$ cat src/rtl/oam_dma.sv
// Sprite DMA engine: snoops core writes to $4014, halts the core and copies one page to OAM.
// Optional stall counter on O_stall_cycles is enabled by defining OAM_DMA_STALL_COUNT_EN.
module oam_dma #(
    parameter logic [15:0] DMA_REG_ADDR  = 16'h4014,
    parameter logic [15:0] OAM_DATA_ADDR = 16'h2004,
    parameter int          XFER_LEN      = 256
) (
    input  logic        I_clock,
    input  logic        I_reset,
    input  logic        I_cycle_en,
    input  logic [15:0] I_cpu_addr,
    input  logic [7:0]  I_cpu_wr_data,
    input  logic        I_cpu_rdwr,
    input  logic [7:0]  I_rd_data,
    output logic        O_cpu_ready,
    output logic [15:0] O_addr,
    output logic [7:0]  O_wr_data,
    output logic        O_rdwr,
    output logic        O_busy,
    output logic [15:0] O_stall_cycles
);

    typedef enum logic [2:0] {
        IDLE,
        HALT,
        ALIGN,
        GET,
        PUT
    } state_t;

    localparam logic [7:0] LAST_INDEX = 8'(XFER_LEN - 1);

    state_t     state;
    logic       parity;
    logic [7:0] index;
    logic [7:0] page;
    logic [7:0] latch;
    logic       ready_q;
    logic       trigger_hit;
    logic       halting_read;

    assign trigger_hit  = (state == IDLE) && !I_cpu_rdwr && (I_cpu_addr == DMA_REG_ADDR);
    // The core must see ready low during the very read it is being halted on.
    assign halting_read = (state == HALT) && I_cpu_rdwr;
    assign O_cpu_ready  = ready_q && !halting_read;
    assign O_busy       = (state != IDLE);

    // NOTE: reset is honoured on every clock edge, not only on cycle_en, so an abort takes effect at once.
    always_ff @(posedge I_clock) begin
        if (I_reset) begin
            state   <= IDLE;
            parity  <= 1'b0;
            index   <= 8'h00;
            page    <= 8'h00;
            latch   <= 8'h00;
            ready_q <= 1'b1;
        end else if (I_cycle_en) begin
            parity <= ~parity;
            case (state)
                IDLE: begin
                    if (trigger_hit) begin
                        page  <= I_cpu_wr_data;
                        index <= 8'h00;
                        state <= HALT;
                    end
                end
                HALT: begin
                    if (I_cpu_rdwr) begin
                        ready_q <= 1'b0;
                        state   <= parity ? GET : ALIGN;
                    end
                end
                ALIGN: state <= GET;
                GET: begin
                    latch <= I_rd_data;
                    state <= PUT;
                end
                PUT: begin
                    index <= index + 8'd1;
                    if (index == LAST_INDEX) begin
                        ready_q <= 1'b1;
                        state   <= IDLE;
                    end else begin
                        state <= GET;
                    end
                end
                default: state <= IDLE;
            endcase
        end
    end

    // HALT forwards the core cycle as-is: writes complete, the halting read is repeated next cycle.
    always_comb begin
        O_addr    = I_cpu_addr;
        O_wr_data = I_cpu_wr_data;
        O_rdwr    = I_cpu_rdwr;
        case (state)
            ALIGN: O_rdwr = 1'b1;
            GET: begin
                O_addr = {page, index};
                O_rdwr = 1'b1;
            end
            PUT: begin
                O_addr    = OAM_DATA_ADDR;
                O_wr_data = latch;
                O_rdwr    = 1'b0;
            end
            default: ;
        endcase
    end

`ifdef OAM_DMA_STALL_COUNT_EN
    logic [15:0] stall_count;

    always_ff @(posedge I_clock) begin
        if (I_reset) begin
            stall_count <= 16'h0000;
        end else if (I_cycle_en) begin
            if (trigger_hit) begin
                stall_count <= 16'h0000;
            end else if (!O_cpu_ready) begin
                stall_count <= stall_count + 16'd1;
            end
        end
    end

    assign O_stall_cycles = stall_count;
`else
    assign O_stall_cycles = 16'h0000;
`endif

endmodule

$ cat config.mk
export PLATFORM = ihp-sg13g2
export DESIGN_NAME = oam_dma
export DESIGN_NICKNAME = d
export VERILOG_FILES = /design/src/rtl/oam_dma.sv
export SDC_FILE = /design/constraint.sdc
export NUM_CORES = 1
export LEC_CHECK = 0
export ABC_AREA = 1
export BUFFER_PORTS_ARGS = -buffer_cell sg13g2_buf_4
export CORE_MARGIN = 20
export CORE_UTILIZATION = 48
export CTS_BUF_LIST = sg13g2_buf_2 sg13g2_buf_4 sg13g2_buf_8
export CTS_CLUSTER_DIAMETER = 40
export DETAILED_ROUTE_END_ITERATION = 10
export PLACE_DENSITY = 0.8
export SYNTH_ARGS = -nofsm -noshare
export SYNTH_HDL_FRONTEND = slang
export SYNTH_SLANG_ARGS = --single-unit
$ cat constraint.sdc
create_clock -name I_clock -period 1.26 [get_ports I_clock]
set_clock_uncertainty 0.2 [all_clocks]
set_input_delay 0.252 -clock I_clock [delete_from_list [all_inputs] [get_ports I_clock]]
set_output_delay 0.252 -clock I_clock [all_outputs]
set_load 0.005 [all_outputs]
==> impl_metrics.json, run 1 <==
{
  "status": "finished with violations",
  "violations": "negative setup slack",
  "synth_top_area_share": 0.3921,
  "layout.cells.non_filler": 484,
  "hpwl_mm": 7.566,
  "track_usage": 0.08526,
  "crit_path_start_kind": "flip-flop",
  "yosysSeqAreaShare": 0.3921,
  "tns_ns": -8.037,
  "synth.distinct_cells": 27,
  "leakagePower_nw": 134.3,
  "grt_pass1_wl_mm": 14.99,
  "vias_per_cell": 5.180,
  "insertion_delay_ns": 0.22,
  "cts_tree": "built",
  "slew_violations": 0,
  "ys_seq_elements": 29,
  "cts-htree-levels": 3,
  "synth.area.top_cells": "dfrbpq_1 (39%), nand2_1 (11%), o21ai_1 (10%)",
  "antenna_found_initial": 0,
  "reg2reg_from": "state[0]",
  "synth_cells": 304,
  "required_ns": 0.81,
  "syn_area_per_cell_sq_um": 11.92,
  "grt_max_degree": 9,
  "end_kind": "output pin",
  "power_density_nw_per_um2": 374.2,
  "hold_end": "page[6]",
  "drc": 0,
  "die_x_um": 126.9,
  "r2r-end": "index[0]",
  "fin_crit_sh": 1.240,
  "worst-r2r-setup-slack_ns": -0.15,
  "worst_pin_slew_ns": 0.1816,
  "cp_slowest_cell": "dfrbpq_2",
  "die_height_um": 126.9,
  "start_util": 0.5043,
  "grt_setup_unrepaired": "yes",
  "layout_setup_ws_ns": -0.3026,
  "ios": 79,
  "placed_cells": 444,
  "taps": 0,
  "path_clk_slew_ns": 0.04,
  "post-route-min-period_ns": 1.563,
  "wl_per_cell_um": 22.79,
  "finalHoldViolations": 0,
  "cts-root-buf": "buf_4",
  "dieArea_sq_um": 16100,
  "portBuffers": 62,
  "antenna_left": 0,
  "clock.fmax_mhz": 640.0,
  "gp_congestion": 0.5234,
  "drv_fanout": 0,
  "grt_overflow": 0,
  "syn-cell-area_sq_um": 3623,
  "drv_cap": 0,
  "cts_buffers": 9,
  "multiInputGateArea_sq_um": 1802,
  "final_net_count": 519,
  "ys_warn_count": 1,
  "rows": 22,
  "grt_pass1_vias": 2362,
  "crit_type": "reg -> out",
  "drt_iter0_drc": 223,
  "antenna-diode-count": 0,
  "cp_max_fo": 4,
  "fillers": 293,
  "regArea_sq_um": 1426,
  "r2r_cells": 11,
  "setup_violations": 46,
  "syn2layout_area_growth_pct": 62.34,
  "max_stage_delay_ns": 0.21,
  "power_mw": 2.201,
  "core_area_sq_um": 7185,
  "worstPathArrival_ns": 1.11,
  "worstPathCellList": "inv_2, nor2_2, inv_2, nor2_2, buf_1, buf_1, a22oi_1, buf_4",
  "drt-total-wl_mm": 11.03,
  "clock_sinks": 29,
  "hold_path.class": "in -> reg",
  "hold_path_startpoint": "I_cpu_wr_data[6]",
  "clock_tree.buffer_depth": 2,
  "synth_top_area_cell": "dfrbpq_1",
  "drive_gt1_frac": 0.3223,
  "dr.pass1.iters": 4,
  "num_vias": 2507,
  "slew_headroom": 0.9276,
  "vdd_drop_max_uv": 3345,
  "holdWs_ns": 0.02327,
  "worstHoldPathCells": 3
}
## worst max-delay path: cells and delay by family (launching register included)
family,cells,cell delay [ns]
AO/OA/AOI/OAI,1,0.11
flip-flops,1,0.21
buffers and inverters,5,0.41
AND/OR/NAND/NOR,2,0.18
## layout by cell type (no fill, tap or decap), types with 2 or more instances in the layout
master | Yosys | final
buf_4 | 2 | 73
buf_1 | 19 | 62
inv_1 | 49 | 45
o21ai_1 | 41 | 41
nand2_1 | 56 | 35
tiehi | 1 | 29
nand2_2 | 5 | 26
dfrbpq_1 | 29 | 26
a21oi_1 | 26 | 24
nor2_1 | 33 | 24
tielo | 1 | 16
nor2_2 | 5 | 14
buf_8 | 1 | 13
nand3_1 | 9 | 9
inv_2 | 1 | 8
buf_2 | 3 | 8
a21oi_2 | 3 | 5
nor2b_1 | 4 | 4
nor3_1 | 5 | 4
a22oi_1 | 3 | 3
dfrbpq_2 | 0 | 3
nor3_2 | 1 | 2
buf_16 | 0 | 2
## timing repair
action | CTS | global route
resized for setup | 34 | 28
endpoints found under the hold margin | 2 | 0
setup buffers | 19 | 14
hold buffers | 1 | 0
setup endpoints to repair | 37 | 53
pin swaps | 14 | 21
## routing by layer
metal,GRT usage,routed length (um)
Metal2,0.2302,5869
Metal3,0.1244,4357
Metal4,0,776
Metal5,0,29
## how the worst max path moves through the flow
stage                            end  cells past startpoint           from  slack [ns]
after detailed placement   O_addr[6]                      8       state[1]        -0.1
after CTS                  O_addr[6]                      8       state[1]       -0.27
after floorplan              page[5]                      9  I_cpu_addr[2]        0.02
final                     O_addr[13]                      8       state[1]       -0.30
after global routing       O_addr[6]                      8       state[1]       -0.37
after global placement      index[7]                     11  I_cpu_addr[1]       -0.07
## metrics by stage
| stage | setup slack, ns | cell area, sq um | util |
|---|---|---|---|
| 6_report | -0.3026 | 5882 | 0.8187 |
| 5_1_grt | -0.3673 | 5882 | 0.8187 |
| 4_1_cts | -0.2710 | 5626 | 0.7831 |
| 3_5_place_dp | -0.09793 | 5178 | 0.7207 |
| 3_3_place_gp | -0.06527 | 5178 | 0.7207 |
| 2_1_floorplan | 0.02270 | 3935 | - |
## power breakdown
part / switching, mW / internal (mW) / total [mW]
combinational: 0.216 / 0.210 / 0.425
clock: 0.241 / 0.268 / 0.509
sequential: 0.00759 / 1.26 / 1.27
total: 0.465 / 1.74 / 2.20
## synth_stat cells (all sizes together)
library cell  instances
a21oi                29
a22oi                 3
and2                  1
and3                  1
buf                  25
dfrbpq               29
inv                  52
nand2                61
nand2b                1
nand3                 9
nand4                 1
nor2                 38
nor2b                 4
nor3                  6
o21ai                41
tiehi                 1
tielo                 1
xnor2                 1
## cell type report
class                           count  area share
Clock buffer                        9     0.02221
Clock inverter                      3    0.002776
Inverter                           52     0.05367
Multi-Input combinational cell    196      0.3063
Sequential cell                    29      0.2424
Tie cell                           45     0.05552
Timing Repair Buffer              150      0.3171
## kinds of logic after synthesis
| logic type | after synthesis | synth area share |
|---|---|---|
| AO/OA/AOI/OAI | 73 | 0.1888 |
| XOR/XNOR | 1 | 0.004006 |
| buffers and inverters | 77 | 0.1417 |
| flip-flops | 29 | 0.3921 |
| other | 2 | 0.004006 |
| AND/OR/NAND/NOR | 122 | 0.2694 |
## flip-flops by register name, summed over array words and instances (netlist names)
signal / count
state: 3
latch: 8
page: 8
ready_q: 1
index: 8
parity: 1
Note: power is estimated with default switching activity, not from simulation.
==> run 2: changes to the inputs <==
Settings changed: BUFFER_PORTS_ARGS -buffer_cell sg13g2_buf_4 to unset, CORE_MARGIN 20 to unset, CORE_UTILIZATION 48 to 58, DONT_BUFFER_PORTS set to 1, PLACE_DENSITY 0.8 to 0.79.
==> run 2 against run 1 <==
The flow still finishes with violations (negative setup slack); combinational power down 24%; non-clock buffer count down 56; power down 3.7%; hold slack better by 0.022 ns; flip-flop and latch count unchanged; core utilization up 6.5 points; clock-buffer cell count unchanged; die area down 19%; clock power up 4.1%; via count up 1.6%; critical endpoint is now O_addr[5]; highest routed layer is now Metal4.
==> impl_metrics.json, run 2 (same netlist as run 1, synthesis figures left out) <==
{
  "fin_crit_sh": 1.198,
  "dr.pass1.iters": 4,
  "dieArea_sq_um": 13010,
  "switching_share": 0.2186,
  "portBuffers": 0,
  "fin_area_sq_um": 5260,
  "drv_cap": 0,
  "antenna_left": 0,
  "finalHoldViolations": 0,
  "cts_buffers": 9,
  "drive_gt1_frac": 0.2360,
  "wl_metal2_mm": 5.309,
  "cts-root-buf": "buf_4",
  "grt_setup_unrepaired": "yes",
  "wl_per_cell_um": 28.13,
  "placed_area_sq_um": 4012,
  "syn2layout_area_growth_pct": 45.17,
  "required_ns": 0.81,
  "antenna-diode-count": 0,
  "worst_pin_slew_ns": 0.1984,
  "end_kind": "output pin",
  "multiInputGateArea_sq_um": 1838,
  "gp_congestion": 0.5043,
  "worstHoldPathCells": 3,
  "antenna_found_initial": 0,
  "largestRegisters": "index: 8 flops, latch: 8 flops, page: 8 flops",
  "cp_max_fo": 8,
  "route.metal3.wl_mm": 5.020,
  "switchingPower_uw": 463.6,
  "layout_commonest_cell": "buf_1",
  "setup_violations": 51,
  "drt-total-wl_mm": 12.04,
  "fillers": 180,
  "rows": 20,
  "drv_fanout": 0,
  "clockPowerShare": 0.250,
  "reg2reg_from": "state[0]",
  "intPower_mw": 1.657,
  "taps": 0,
  "grt_pass1_wl_mm": 17.10,
  "die_height_um": 114.0,
  "final_cell_mix": "buf_1 (48), inv_1 (45), o21ai_1 (41)",
  "hold_path_startpoint": "I_cycle_en",
  "layout_setup_ws_ns": -0.2499,
  "hpwl_mm": 6.288,
  "power_density_nw_per_um2": 403.2,
  "grt_max_degree": 10,
  "violations": "negative setup slack",
  "dr_wl_metal4_mm": 1.710,
  "crit_path_start_kind": "flip-flop",
  "hold_end": "latch[3]",
  "status": "finished with violations",
  "slew_headroom": 0.9209,
  "clock_tree.buffer_depth": 2,
  "p_seq_frac": 0.597,
  "die_x_um": 114.0,
  "final_net_count": 463,
  "drt_iter0_drc": 319,
  "num_vias": 2546,
  "r2r-end": "index[6]",
  "holdWs_ns": 0.04542,
  "start_util": 0.6088,
  "vdd_drop_max_uv": 3523,
  "grt_pass1_vias": 2485,
  "hold_path.class": "in -> reg",
  "power_frac_comb": 0.153,
  "r2r_cells": 12,
  "slew_violations": 0,
  "vias_per_cell": 5.949,
  "drc": 0,
  "utilization": 0.8838,
  "path_clk_slew_ns": 0.05,
  "power_mw": 2.121,
  "clock_sinks": 29,
  "clock.fmax_mhz": 662.3,
  "track_usage": 0.1245,
  "grt_overflow": 0,
  "insertion_delay_ns": 0.22,
  "worst-r2r-setup-slack_ns": -0.22,
  "regArea_sq_um": 1426,
  "cts-htree-levels": 3,
  "worstPathArrival_ns": 1.06,
  "crit_type": "reg -> out",
  "ios": 79,
  "post-route-min-period_ns": 1.510,
  "core_area_sq_um": 5951,
  "cts_tree": "built",
  "leakagePower_nw": 91.96
}
==> run 2: cell types whose count changed in the layout (fill, tap and decap cells not counted), sizes merged <==
cell and change:
dlygate4sd3 +17, buf -73
==> run 2: power by group through the flow <==
stage | clock (mW) | combinational [mW] | sequential (mW)
floorplan | 0 | 0.143 | 1.28
global placement | 0 | 0.175 | 1.28
detailed placement | 0 | 0.178 | 1.28
CTS | 0.507 | 0.268 | 1.27
global route | 0.566 | 0.351 | 1.27
finish | 0.530 | 0.324 | 1.27
==> run 2: metal layers <==
metal / up-vias / GRT usage / share of wire
Metal1: 1168 / - / -
Metal3: 213 / 0.1791 / 0.42
Metal4: 0 / 0.03776 / 0.14
Metal5: - / 0 / 0
Metal2: 1165 / 0.3003 / 0.44
==> run 2: worst max-delay path: stages (launching register included) <==
cell      delay, ns
dfrbpq_2       0.21
inv_2          0.04
nor2_2         0.08
inv_2          0.05
nor2_2         0.09
buf_8          0.10
nor2_2         0.06
buf_8          0.10
nand2_2        0.03
o21ai_1        0.08
==> run 2: worst max-delay path by stage <==
| stage | startpoint | to | slack [ns] | cells after the start |
|---|---|---|---|---|
| final | state[1] | O_addr[5] | -0.25 | 9 |
| after CTS | state[1] | O_addr[10] | -0.15 | 8 |
| after global placement | I_cpu_addr[9] | index[6] | 0.007 | 9 |
| after floorplan | I_cpu_addr[2] | page[5] | 0.02 | 9 |
| after global routing | state[1] | O_addr[4] | -0.31 | 9 |
| after detailed placement | I_cpu_addr[9] | index[6] | 0.0005 | 8 |
==> run 2: per-stage QoR <==
step	setup slack (ns)	TNS, ns	std cells
after floorplan	0.02270	0	347
after global placement	0.007411	0	355
after detailed placement	0.0005471	0	355
after CTS	-0.1550	-5.596	426
after global routing	-0.3114	-12.95	428
final	-0.2499	-8.716	428
==> run 2: cell type report <==
class,count,share of cell area
flip-flops and latches,29,0.2711
clock inverters,3,0.003105
inverters,52,0.06140
clock buffers,9,0.02484
tie cells,45,0.06209
repair buffers,94,0.2280
multi-input cells,196,0.3494
==> run 2: timing repair <==
action                                  4_1_cts  5_1_grt
endpoints found under the hold margin        25        0
gates resized for setup                      54       29
pin swaps                                    22       15
hold buffers                                 18        0
endpoints found under the setup margin       26       55
setup buffers                                41       14
